### src/rtl/pwm_capture.sv
// pwm_capture: recovers period and high time of an asynchronous PWM input and
// presents the measured duty cycle as a read-only 32-bit processor I/O word.
module pwm_capture #(
  parameter int CNT_W   = 16,
  parameter int DUTY_W  = 10,
  parameter int TIMEOUT = 2048
) (
  input  logic              clock,
  input  logic              reset,
  input  logic              pwm_in,
  input  logic              enable,
  input  logic              rd_en,
  output logic [DUTY_W-1:0] duty_cycle,
  output logic [CNT_W-1:0]  period,
  output logic              sample_valid,
  output logic              stuck,
  output logic [31:0]       rd_data
);

  typedef enum logic [1:0] {IDLE, ARM, MEASURE, STUCK} state_t;

  localparam logic [CNT_W-1:0]  CNT_MAX     = '1;
  localparam logic [CNT_W-1:0]  CNT_ONE     = CNT_W'(1);
  localparam logic [CNT_W-1:0]  TIMEOUT_CNT = CNT_W'(TIMEOUT);
  localparam logic [DUTY_W-1:0] DUTY_MAX    = '1;

  logic              s1, s2, s3;
  logic              rise;
  state_t            state, state_next;
  logic [CNT_W-1:0]  period_cnt, period_cnt_next, period_inc;
  logic [CNT_W-1:0]  high_cnt, high_cnt_next, high_inc;
  logic              load;
  logic [CNT_W-1:0]  load_period;
  logic [DUTY_W-1:0] load_duty, duty_sat;
  logic              load_stuck;
  logic              fresh;

  // Three-flop synchronizer; only s2 and s3 feed the measurement logic.
  always_ff @(posedge clock) begin
    if (!reset) begin
      s1 <= 1'b0;
      s2 <= 1'b0;
      s3 <= 1'b0;
    end else begin
      s1 <= pwm_in;
      s2 <= s1;
      s3 <= s2;
    end
  end

  assign rise       = s2 & ~s3;
  assign period_inc = (period_cnt == CNT_MAX) ? period_cnt : period_cnt + CNT_ONE;
  assign high_inc   = (s2 && high_cnt != CNT_MAX) ? high_cnt + CNT_ONE : high_cnt;
  assign duty_sat   = (high_cnt > CNT_W'(DUTY_MAX)) ? DUTY_MAX : high_cnt[DUTY_W-1:0];

  always_ff @(posedge clock) begin
    if (!reset) state <= IDLE;
    else        state <= state_next;
  end

  // The rise cycle itself is counted by reloading to 1, so an ideal P/H input
  // reports exactly P and H at the following rise.
  always_comb begin
    state_next      = state;
    period_cnt_next = period_cnt;
    high_cnt_next   = high_cnt;
    load            = 1'b0;
    load_period     = '0;
    load_duty       = '0;
    load_stuck      = 1'b0;
    if (!enable) begin
      state_next      = IDLE;
      period_cnt_next = '0;
      high_cnt_next   = '0;
    end else begin
      unique case (state)
        IDLE: begin
          period_cnt_next = '0;
          high_cnt_next   = '0;
          state_next      = ARM;
        end
        ARM: begin
          if (rise) begin
            period_cnt_next = CNT_ONE;
            high_cnt_next   = CNT_ONE;
            state_next      = MEASURE;
          end else if (period_cnt >= TIMEOUT_CNT) begin
            load       = 1'b1;
            load_duty  = s2 ? DUTY_MAX : '0;
            load_stuck = 1'b1;
            state_next = STUCK;
          end else begin
            period_cnt_next = period_inc;
          end
        end
        MEASURE: begin
          if (rise) begin
            load            = 1'b1;
            load_period     = period_cnt;
            load_duty       = duty_sat;
            period_cnt_next = CNT_ONE;
            high_cnt_next   = CNT_ONE;
          end else if (period_cnt >= TIMEOUT_CNT) begin
            load       = 1'b1;
            load_duty  = s2 ? DUTY_MAX : '0;
            load_stuck = 1'b1;
            state_next = STUCK;
          end else begin
            period_cnt_next = period_inc;
            high_cnt_next   = high_inc;
          end
        end
        STUCK: begin
          if (rise) begin
            period_cnt_next = CNT_ONE;
            high_cnt_next   = CNT_ONE;
            state_next      = MEASURE;
          end
        end
        default: state_next = IDLE;
      endcase
    end
  end

  always_ff @(posedge clock) begin
    if (!reset) begin
      period_cnt   <= '0;
      high_cnt     <= '0;
      period       <= '0;
      duty_cycle   <= '0;
      stuck        <= 1'b0;
      sample_valid <= 1'b0;
    end else begin
      period_cnt   <= period_cnt_next;
      high_cnt     <= high_cnt_next;
      sample_valid <= load;
      if (load) begin
        period     <= load_period;
        duty_cycle <= load_duty;
        stuck      <= load_stuck;
      end
    end
  end

  // A pulse arriving together with a read keeps fresh set so no sample is lost.
  always_ff @(posedge clock) begin
    if (!reset)            fresh <= 1'b0;
    else if (sample_valid) fresh <= 1'b1;
    else if (rd_en)        fresh <= 1'b0;
  end

  assign rd_data = {fresh, stuck, 4'b0000, 16'(period), 10'(duty_cycle)};

endmodule

### config.mk
export PLATFORM = asap7
export DESIGN_NAME = pwm_capture
export DESIGN_NICKNAME = d
export VERILOG_FILES = /design/src/rtl/pwm_capture.sv
export SDC_FILE = /design/constraint.sdc
export NUM_CORES = 1
export LEC_CHECK = 0
export ABC_AREA = 1
export ABC_CLOCK_PERIOD_IN_PS = 220
export BUFFER_PORTS_ARGS = -buffer_cell BUFx3_ASAP7_75t_R
export CORE_MARGIN = 1.5
export CORE_UTILIZATION = 44
export CORNER = BC
export DETAILED_ROUTE_END_ITERATION = 10
export HOLD_SLACK_MARGIN = 5.0
export PLACE_DENSITY = 0.67
export SLEW_MARGIN = 10
export SYNTH_ARGS = -nofsm -noshare
export SYNTH_HDL_FRONTEND = slang
export SYNTH_SLANG_ARGS = --single-unit
### constraint.sdc
# times in ps, capacitances in fF
create_clock -name clock -period 220 [get_ports clock]
set_clock_uncertainty 20 [all_clocks]
set_input_delay 0 -clock clock [delete_from_list [all_inputs] [get_ports clock]]
set_output_delay 0 -clock clock [all_outputs]
set_load 2 [all_outputs]
==> flow_summary_export.csv, run 1 <==
group,metric,value,unit
setup_path,worst_ep_arrival_time,237,ps
setup_path,critPathLaunch,"high_cnt[1]$_SDFFE_PN0P_",
setup_path,startpoint_type,"flop",
detailed_routing,m2_length,407,um
floorplanning,coreArea,118,um2
place,portBuffers,60,
setup_path,cp.required,243,ps
detailed_routing,drt_first_iter_violations,76,
grt,grt_pass1_wl,1590,um
sta,setup_violations,0,
setup_path,path_class,"reg -> reg",
clock_tree,cts_root_buf,"BUFx4",
cells_and_area,fin_area,64.7,um2
setup_path,end_kind,"flop",
place,dpl_cell_area,60.2,um2
cells_and_area,antenna_cells,0,
floorplanning,initial_core_util,44.9,%
pwr,leakage,44.7,nW
clock_tree,cts.sinks,66,
detailed_routing,vias_per_cell,5.94,
setup_path,slowest_delay,46,ps
clock_tree,cts_buffers,9,
clock_tree,clock_latency,46,ps
detailed_routing,vias,3599,
sta,max_freq,4670,MHz
clock_tree,htree_levels,3,
logic_synthesis,synthCells,430,
sta,relSlewSlack,85.1,%
sta,whs,9.58,ps
cells_and_area,area_delta_synth_final,22.4,%
setup_path,cp_max_fo,6,
clock_tree,cts_buffer_depth,2,
logic_synthesis,syn_area,52.9,um2
grt,groute.usage.overall,6.18,%
place,dp_slack,0.801,ps
detailed_routing,drt_wl_total,955,um
floorplanning,die_h,14.0,um
logic_synthesis,ys_types,34,
floorplanning,row_count,40,
floorplanning,ioPinCount,65,
detailed_routing,drc,0,
cells_and_area,final_nets,526,
clock_tree,cts_tree,"built",
floorplanning,die_w,14.0,um
logic_synthesis,yosysSeqAreaShare,36.4,%
grt,grt_pass1_vias,3407,
status,outcome,"finished, final reports clean",
pwr,ir_worst_vdd,7.69,mV
detailed_routing,routedWlPerCell,1.58,um
setup_path,critPathSlowestCell,"DFFHQNx1",
setup_path,cpMostUsedCell,"NOR2x1",
setup_path,r2r-start,"high_cnt[1]$_SDFFE_PN0P_",
setup_path,endpoint,"high_cnt[15]$_SDFFE_PN0P_",
cells_and_area,final-instance-count-excl-fill,606,
place,dp.cells,565,
logic_synthesis,synth-seq-cells,66,
detailed_routing,route.m4.wl,57,um
pwr,p_per_area,14700,nW/um2
logic_synthesis,avgSynthCellArea,0.123,um2
cells_and_area,drive_above_1_share,41.8,%
detailed_routing,drtAntennaViolNets,0,
floorplanning,die_area,195,um2
setup_path,path_cells,"NOR2x2 > NAND2x2 > NOR2x1 > NAND3x1 > INVx1 > NAND2x1 > NOR2x1 > OA21x2",
place,gp_congestion,0.509,
detailed_routing,highest_layer,"M5",
job,cap_violations,0,
hold_path,hold_class,"in -> reg",
sta,maxSlewViolCount,0,
clock_tree,cts.clk_slew.worst_paths,17,ps
sta,layout_min_cycle_time,214,ps
sta,setup_slack,6.09,ps
setup_path,r2r_cells,8,
grt,grt_overflow,0,
setup_path,rrSetupSlack,6,ps
place,dpl.hpwl,739,um
detailed_routing,firstDrtPassIters,5,
sta,tightest_slew,47.7,ps
sta,rsz0062_at_grt,"yes",
logic_synthesis,ys_warn_count,1,
detailed_routing,wl_m3,458,um
sta,finalCritPeriodShare,97.2,%
setup_path,reg2reg_to,"high_cnt[15]$_SDFFE_PN0P_",
grt,grt_max_degree,15,
sta,hold_viol,0,
layer usage:
| metal | global-route usage (%) | vias up |
|---|---|---|
| M5 | 2.39 | 0 |
| M1 | - | 1498 |
| M7 | 0 | - |
| M2 | 14.5 | 1913 |
| M3 | 12.0 | 146 |
| M4 | 1.17 | 42 |
| M6 | 0 | 0 |
Yosys cell counts:
cell type	number	area [um2]
OA22x2	7	1.02
NOR2x2	5	0.729
INVx1	68	2.97
OA211x2	2	0.233
TIELOx1	1	0.0437
BUFx6f	5	0.729
BUFx4f	1	0.117
AND5x1	1	0.117
AND2x4	1	0.146
AO21x1	8	0.700
OR4x1	5	0.510
AND2x2	17	1.49
OR2x2	6	0.525
AO22x1	6	0.787
NAND2x2	13	1.90
NAND3x1	9	1.44
INVx3	1	0.0729
AND4x1	3	0.306
OA21x2	7	0.714
AND3x1	11	0.962
XOR2x2	6	0.962
NOR3x1	3	0.481
AOI21x1	30	3.50
BUFx2	37	2.70
INVx4	3	0.262
NOR2x1	32	2.80
DFFHQNx1	66	19.2
AND3x2	4	0.408
OR3x1	1	0.0875
INVx2	2	0.117
OAI21x1	17	1.98
AO22x2	3	0.437
XNOR2x2	1	0.160
NAND2x1	48	4.20
cells by family (layout without fill, tap and decap cells):
| group | Yosys count | after routing | share of synthesized area [%] |
|---|---|---|---|
| buffers and inverters | 117 | 210 | 13.2 |
| AO/OA/AOI/OAI | 80 | 80 | 17.7 |
| AND/OR/NAND/NOR | 159 | 159 | 30.5 |
| XOR/XNOR | 7 | 7 | 2.12 |
| flip-flops | 66 | 66 | 36.4 |
| other | 1 | 4 | 0.0828 |
worst max-delay path, delay by kind of cell, from the launching register on:
kind	cells	cell delay, ps
AND/OR/NAND/NOR	6	108
AO/OA/AOI/OAI	1	19
flip-flops	1	46
buffers and inverters	1	16
flip-flops by register name (all words and copies together) (netlist names):
| name | count |
|---|---|
| stuck | 1 |
| state | 2 |
| sample_valid | 1 |
| period | 16 |
| s3 | 1 |
| period_cnt | 16 |
| fresh | 1 |
| high_cnt | 16 |
| duty_cycle | 10 |
| s2 | 1 |
| s1 | 1 |
through the flow:
stage	utilization [%]	setup TNS [ps]	total power, mW
3_3_place_gp	51.1	0	0.518
2_1_floorplan	-	0	0.510
3_5_place_dp	51.1	0	0.519
6_report	54.9	0	0.952
4_1_cts	54.4	0	0.954
5_1_grt	54.9	-1.33	0.973
worst min path at each step:
stage	end	from	cells after the start	slack (ps)
after detailed placement	s1$_SDFF_PN0_	pwm_in	2	-7
after global placement	s1$_SDFF_PN0_	pwm_in	2	-7
final	period[15]$_SDFFE_PN0P_	enable	7	10
after global routing	period[15]$_SDFFE_PN0P_	enable	7	10
after floorplan	fresh$_SDFFE_PN0P_	reset	1	-20
after CTS	period[15]$_SDFFE_PN0P_	enable	7	8
cells in the final DEF (no fill, tap or decap), types with 8 or more instances in the layout:
| master | n |
|---|---|
| NAND2x1 | 47 |
| AOI21x1 | 30 |
| BUFx4 | 9 |
| DFFHQNx1 | 64 |
| BUFx2 | 20 |
| NOR2x1 | 31 |
| OAI21x1 | 17 |
| NAND3x1 | 9 |
| INVx1 | 66 |
| NAND2x2 | 14 |
| AND3x1 | 11 |
| AO21x1 | 8 |
| AND2x2 | 16 |
| BUFx3 | 98 |
area by class of cell:
cell class | count | area, um2
timing repair buffer | 120 | 10.3
inverter | 74 | 3.46
clock buffer | 15 | 2.29
multi-input combinational | 246 | 26.8
tie | 4 | 0.175
fill | 617 | 53.1
clock inverter | 1 | 0.0729
tap | 80 | 2.33
sequential | 66 | 19.3
repair_timing:
action                                  4_1_cts  5_1_grt
gates resized for setup                       0        6
hold endpoints to repair                     49        0
endpoints found under the setup margin        0       34
setup buffers                                 0        5
hold buffers                                 20        0
report_power, final:
part	switching [mW]	total (mW)	internal, mW
registers	0.00218	0.456	0.454
clock network	0.167	0.440	0.273
logic	0.0317	0.0558	0.0241
total	0.201	0.952	0.751
Power figures use the tool's default switching activity.
==> run 2: changes to the inputs <==
Settings changed: CELL_PAD_IN_SITES_DETAIL_PLACEMENT set to 2, CELL_PAD_IN_SITES_GLOBAL_PLACEMENT set to 2, CORE_UTILIZATION 44 to 34, CTS_BUF_LIST set to BUFx8_ASAP7_75t_R, PLACE_DENSITY 0.67 to 0.79.
==> flow_summary_export.csv, run 2 (synthesis gave the netlist of run 1 again) <==
group,metric,value,unit
job,cap_violations,0,
grt,grt_max_degree,19,
pwr,swShare,23.5,%
detailed_routing,drt_first_iter_violations,83,
sta,maxSlewViolCount,0,
sta,finalCritPeriodShare,97.7,%
detailed_routing,vias,3659,
clock_tree,htree_levels,3,
pwr,p_per_area,14000,nW/um2
cells_and_area,antenna_cells,0,
status,outcome,"finished, final reports clean",
pwr,pwr-share-clk,43.1,%
cells_and_area,fin_area,65.0,um2
setup_path,r2r_cells,9,
cells_and_area,final-instance-count-excl-fill,617,
clock_tree,cts_root_buf,"BUFx8",
cells_and_area,reg_top3,"high_cnt: 16 flops, period: 16 flops, period_cnt: 16 flops",
floorplanning,row_count,45,
detailed_routing,drc,0,
setup_path,cpMostUsedCell,"NOR2x2",
clock_tree,cts_tree,"built",
grt,groute.usage.overall,6.12,%
hold_path,hold_class,"in -> reg",
pwr,p_sw,213,uW
setup_path,path_cells,"NAND2x2 > NOR2x2 > NAND2x2 > BUFx3 > NOR2x1 > NOR2x2 > NOR2x2 > BUFx6f > AO22x2",
floorplanning,initial_core_util,35.0,%
setup_path,slowest_delay,44,ps
setup_path,path_class,"reg -> reg",
cells_and_area,final_cell_mix,"100 x BUFx3, 67 x INVx1, 65 x DFFHQNx1, 47 x NAND2x1",
setup_path,cp.required,236,ps
pwr,combPwrFrac,6.4,%
pwr,seqPwrFrac,50.4,%
cells_and_area,area_delta_synth_final,23.0,%
setup_path,critPathLaunch,"period_cnt[12]$_SDFFE_PN0P_",
floorplanning,die_w,15.5,um
detailed_routing,vias_per_cell,5.93,
cells_and_area,final_core_util,43.1,%
setup_path,rrSetupSlack,5,ps
sta,setup_violations,0,
setup_path,r2r-start,"period_cnt[12]$_SDFFE_PN0P_",
sta,relSlewSlack,85.1,%
setup_path,crit_cells,9,
sta,layout_min_cycle_time,215,ps
setup_path,startpoint_type,"flop",
clock_tree,cts_buffers,9,
setup_path,cp.buffers_inverters,2,
setup_path,cp_max_fo,15,
place,dpl_cell_area,61.1,um2
grt,grt_overflow,0,
detailed_routing,firstDrtPassIters,2,
grt,grt_pass1_wl,1900,um
place,dp.cells,580,
pwr,ir_worst_vdd,3.57,mV
cells_and_area,final_nets,527,
place,dpl.hpwl,888,um
setup_path,end_kind,"flop",
clock_tree,cts.clk_slew.worst_paths,11,ps
pwr,internal_power,696,uW
hold_path,holdCritStartpoint,"rd_en",
sta,hold_viol,0,
place,portBuffers,60,
floorplanning,die_h,15.5,um
pwr,leakage,44.7,nW
detailed_routing,routedWlPerCell,1.90,um
clock_tree,clock_latency,41,ps
setup_path,worst_ep_arrival_time,231,ps
grt,grt_pass1_vias,3774,
floorplanning,ioPinCount,65,
sta,max_freq,4650,MHz
cells_and_area,drive_above_1_share,41.7,%
place,gp_congestion,0.519,
cells_and_area,final_common_cell,"BUFx3",
setup_path,endpoint,"period[10]$_SDFFE_PN0P_",
sta,tightest_slew,47.8,ps
setup_path,critPathTopFamily,"simple AND/OR/NAND/NOR gates",
detailed_routing,drtAntennaViolNets,0,
setup_path,critPathSlowestCell,"DFFHQNx1",
place,dp_slack,-2.18,ps
floorplanning,die_area,239,um2
detailed_routing,drt_wl_total,1180,um
sta,setup_slack,4.98,ps
clock_tree,cts.sinks,66,
setup_path,reg2reg_to,"period[10]$_SDFFE_PN0P_",
floorplanning,coreArea,151,um2
clock_tree,cts_buffer_depth,2,
## run 2: changes by cell type in the layout (fill, tap and decap cells not counted), moves of 2 or more
cell / change
INVx2: +4
BUFx8: +10
BUFx3: +2
BUFx4f: -2
BUFx4: -9
BUFx6f: +2
BUFx12: -3
BUFx2: -3
## run 2: layout make-up
| class | count | area [um2] |
|---|---|---|
| multi-input cells | 246 | 26.8 |
| well taps | 90 | 2.62 |
| fillers | 966 | 85.9 |
| clock inverters | 6 | 0.379 |
| clock buffers | 10 | 1.75 |
| flip-flops and latches | 66 | 19.3 |
| tie cells | 4 | 0.175 |
| inverters | 74 | 3.44 |
| repair buffers | 121 | 10.6 |
## run 2: worst min path at each step
| stage | to | slack [ps] | cells after the start |
|---|---|---|---|
| after floorplan | fresh$_SDFFE_PN0P_ | -20 | 1 |
| final | fresh$_SDFFE_PN0P_ | 8 | 7 |
| after CTS | fresh$_SDFFE_PN0P_ | 5 | 7 |
| after global placement | s1$_SDFF_PN0_ | -7 | 2 |
| after detailed placement | s1$_SDFF_PN0_ | -7 | 2 |
| after global routing | fresh$_SDFFE_PN0P_ | 7 | 7 |
## run 2: tightest hold or removal path: cells and delay by family
kind	cells	cell delay, ps
buf+inv	5	57
compound gates	1	16
simple gates	1	5
## run 2: power by group through the flow
stage	combinational, mW	sequential (mW)	clock (mW)
2_1_floorplan	0.0380	0.472	0
3_3_place_gp	0.0493	0.472	0
3_5_place_dp	0.0496	0.472	0
4_1_cts	0.0557	0.459	0.396
5_1_grt	0.0612	0.458	0.412
6_report	0.0586	0.458	0.392
## run 2: metal layers
metal / vias to the layer above / wire length [um] / GRT usage [%]
M7: - / 0 / 0
M3: 109 / 589 / 12.5
M5: 0 / 45 / 2.49
M1: 1500 / - / -
M6: 0 / 0 / 0
M2: 1998 / 491 / 13.3
M4: 52 / 48 / 1.41
## run 2: timing repair
| item | in CTS | in global routing |
|---|---|---|
| gates resized for setup | 0 | 5 |
| hold buffers | 17 | 0 |
| endpoints found under the hold margin | 39 | 0 |
| setup endpoints to repair | 0 | 25 |
| setup buffers | 0 | 4 |
## run 2: per-stage QoR
stage / setup TNS [ps] / power (mW) / hold WS [ps]
CTS: 0 / 0.910 / 5.28
global route: -5.85 / 0.931 / 7.43
floorplan: 0 / 0.510 / -19.8
global placement: 0 / 0.522 / -6.76
detailed placement: -8.98 / 0.522 / -6.62
finish: 0 / 0.909 / 7.56
==> run 3: changes to the inputs <==
Settings changed: PLACE_DENSITY 0.79 to 0.91.
==> flow_summary_export.csv, run 3 (synthesis gave the netlist of run 1 again) <==
group,metric,value,unit
sta,layout_min_cycle_time,216,ps
setup_path,path_class,"reg -> reg",
clock_tree,cts_tree,"built",
pwr,leakage,44.6,nW
detailed_routing,drtAntennaViolNets,0,
setup_path,cp_max_fo,14,
clock_tree,cts_root_buf,"BUFx8",
detailed_routing,vias_per_cell,6.17,
setup_path,endpoint,"period[1]$_SDFFE_PN0P_",
cells_and_area,reg_top3,"high_cnt: 16 flops, period: 16 flops, period_cnt: 16 flops",
place,dpl.hpwl,968,um
cells_and_area,multiInputGateArea,26.8,um2
detailed_routing,firstDrtPassIters,3,
cells_and_area,antenna_cells,0,
setup_path,r2r_cells,8,
detailed_routing,drt_first_iter_violations,57,
grt,grt_max_degree,15,
clock_tree,clock_latency,41,ps
sta,maxSlewViolCount,0,
setup_path,cp.required,232,ps
sta,setup_violations,0,
status,outcome,"finished, final reports clean",
place,portBuffers,60,
place,dp.cells,580,
detailed_routing,vias,3813,
clock_tree,cts.sinks,66,
cells_and_area,final_core_util,43.0,%
cells_and_area,final_cell_mix,"101 x BUFx3, 70 x INVx1, 65 x DFFHQNx1, 47 x NAND2x1",
grt,grt_overflow,0,
sta,relSlewSlack,84.9,%
place,dp_slack,-3.93,ps
clock_tree,cts_buffers,9,
cells_and_area,drive_above_1_share,41.3,%
sta,finalCritPeriodShare,98.2,%
setup_path,critPathLaunch,"state[0]$_SDFFE_PN0P_",
cells_and_area,final_nets,528,
job,cap_violations,0,
clock_tree,htree_levels,3,
setup_path,end_kind,"flop",
floorplanning,die_w,15.5,um
setup_path,r2r-start,"state[0]$_SDFFE_PN0P_",
cells_and_area,final_common_cell,"BUFx3",
floorplanning,die_h,15.5,um
clock_tree,cts_buffer_depth,2,
floorplanning,coreArea,151,um2
cells_and_area,area_delta_synth_final,22.8,%
pwr,ir_worst_vdd,3.69,mV
clock_tree,cts.clk_slew.worst_paths,12,ps
place,gp_congestion,0.514,
cells_and_area,register_area,19.3,um2
sta,tightest_slew,48.2,ps
floorplanning,row_count,45,
setup_path,reg2reg_to,"period[1]$_SDFFE_PN0P_",
pwr,p_per_area,13800,nW/um2
grt,grt_pass1_wl,2140,um
hold_path,hold_class,"in -> reg",
sta,hold_viol,0,
detailed_routing,routedWlPerCell,2.24,um
cells_and_area,final-instance-count-excl-fill,618,
grt,grt_pass1_vias,3932,
setup_path,worst_ep_arrival_time,228,ps
setup_path,startpoint_type,"flop",
floorplanning,die_area,239,um2
setup_path,rrSetupSlack,4,ps
cells_and_area,fillCellCount,913,
sta,max_freq,4630,MHz
sta,setup_slack,3.90,ps
floorplanning,ioPinCount,65,
floorplanning,initial_core_util,35.0,%
detailed_routing,drc,0,
detailed_routing,drt_wl_total,1380,um
grt,groute.usage.overall,6.98,%
-- run 3: layout make-up --
type                    instances  area share [%]
clock inverters                 7           0.696
repair buffers                122            16.3
well taps                      90            4.04
multi-input cells             246            41.3
inverters                      74            5.28
flip-flops and latches         66            29.7
tie cells                       4           0.269
clock buffers                   9            2.43
-- run 3: routing by layer --
metal	vias to the layer above	GRT usage, %	wire length (um)
M6	0	0	0
M7	-	0	0
M2	2134	13.9	536
M3	131	15.7	746
M1	1502	-	-
M5	0	2.32	43
M4	46	1.57	57
-- run 3: worst min-delay path by stage --
stage | slack [ps] | startpoint | cells past startpoint | to
3_3_place_gp | -7 | pwm_in | 2 | s1$_SDFF_PN0_
5_1_grt | 12 | pwm_in | 7 | s1$_SDFF_PN0_
4_1_cts | 9 | pwm_in | 7 | s1$_SDFF_PN0_
3_5_place_dp | -6 | pwm_in | 2 | s1$_SDFF_PN0_
6_report | 12 | pwm_in | 7 | s1$_SDFF_PN0_
2_1_floorplan | -20 | reset | 1 | fresh$_SDFFE_PN0P_
-- run 3: critical path, stage by stage, from the launching register on --
cell and delay, ps:
DFFHQNx1 43, BUFx3 19, NAND2x2 13, INVx1 17, OAI21x1 15, NOR2x1 20, NOR2x2 13, BUFx3 22
AO22x1 20
-- run 3: power breakdown --
part,total [mW],internal (mW),switching (mW)
sequential,0.458,0.456,0.00204
clock,0.382,0.197,0.185
combinational,0.0583,0.0243,0.0340
-- run 3: repair_timing --
action | 4_1_cts | 5_1_grt
setup endpoints to repair | 6 | 20
hold buffers | 18 | 0
hold endpoints to repair | 38 | 0
pin swaps | 1 | 4
gates resized for setup | 1 | 3
setup buffers | 0 | 4
-- run 3: through the flow --
stage | hold slack [ps] | area (um2) | setup TNS (ps) | power (mW)
floorplan | -19.8 | 53.0 | 0 | 0.510
global placement | -6.76 | 60.9 | 0 | 0.519
detailed placement | -6.42 | 60.9 | -33.6 | 0.521
CTS | 9.46 | 64.3 | 0 | 0.895
global route | 11.6 | 64.9 | -5.04 | 0.918
finish | 12.4 | 64.9 | 0 | 0.898
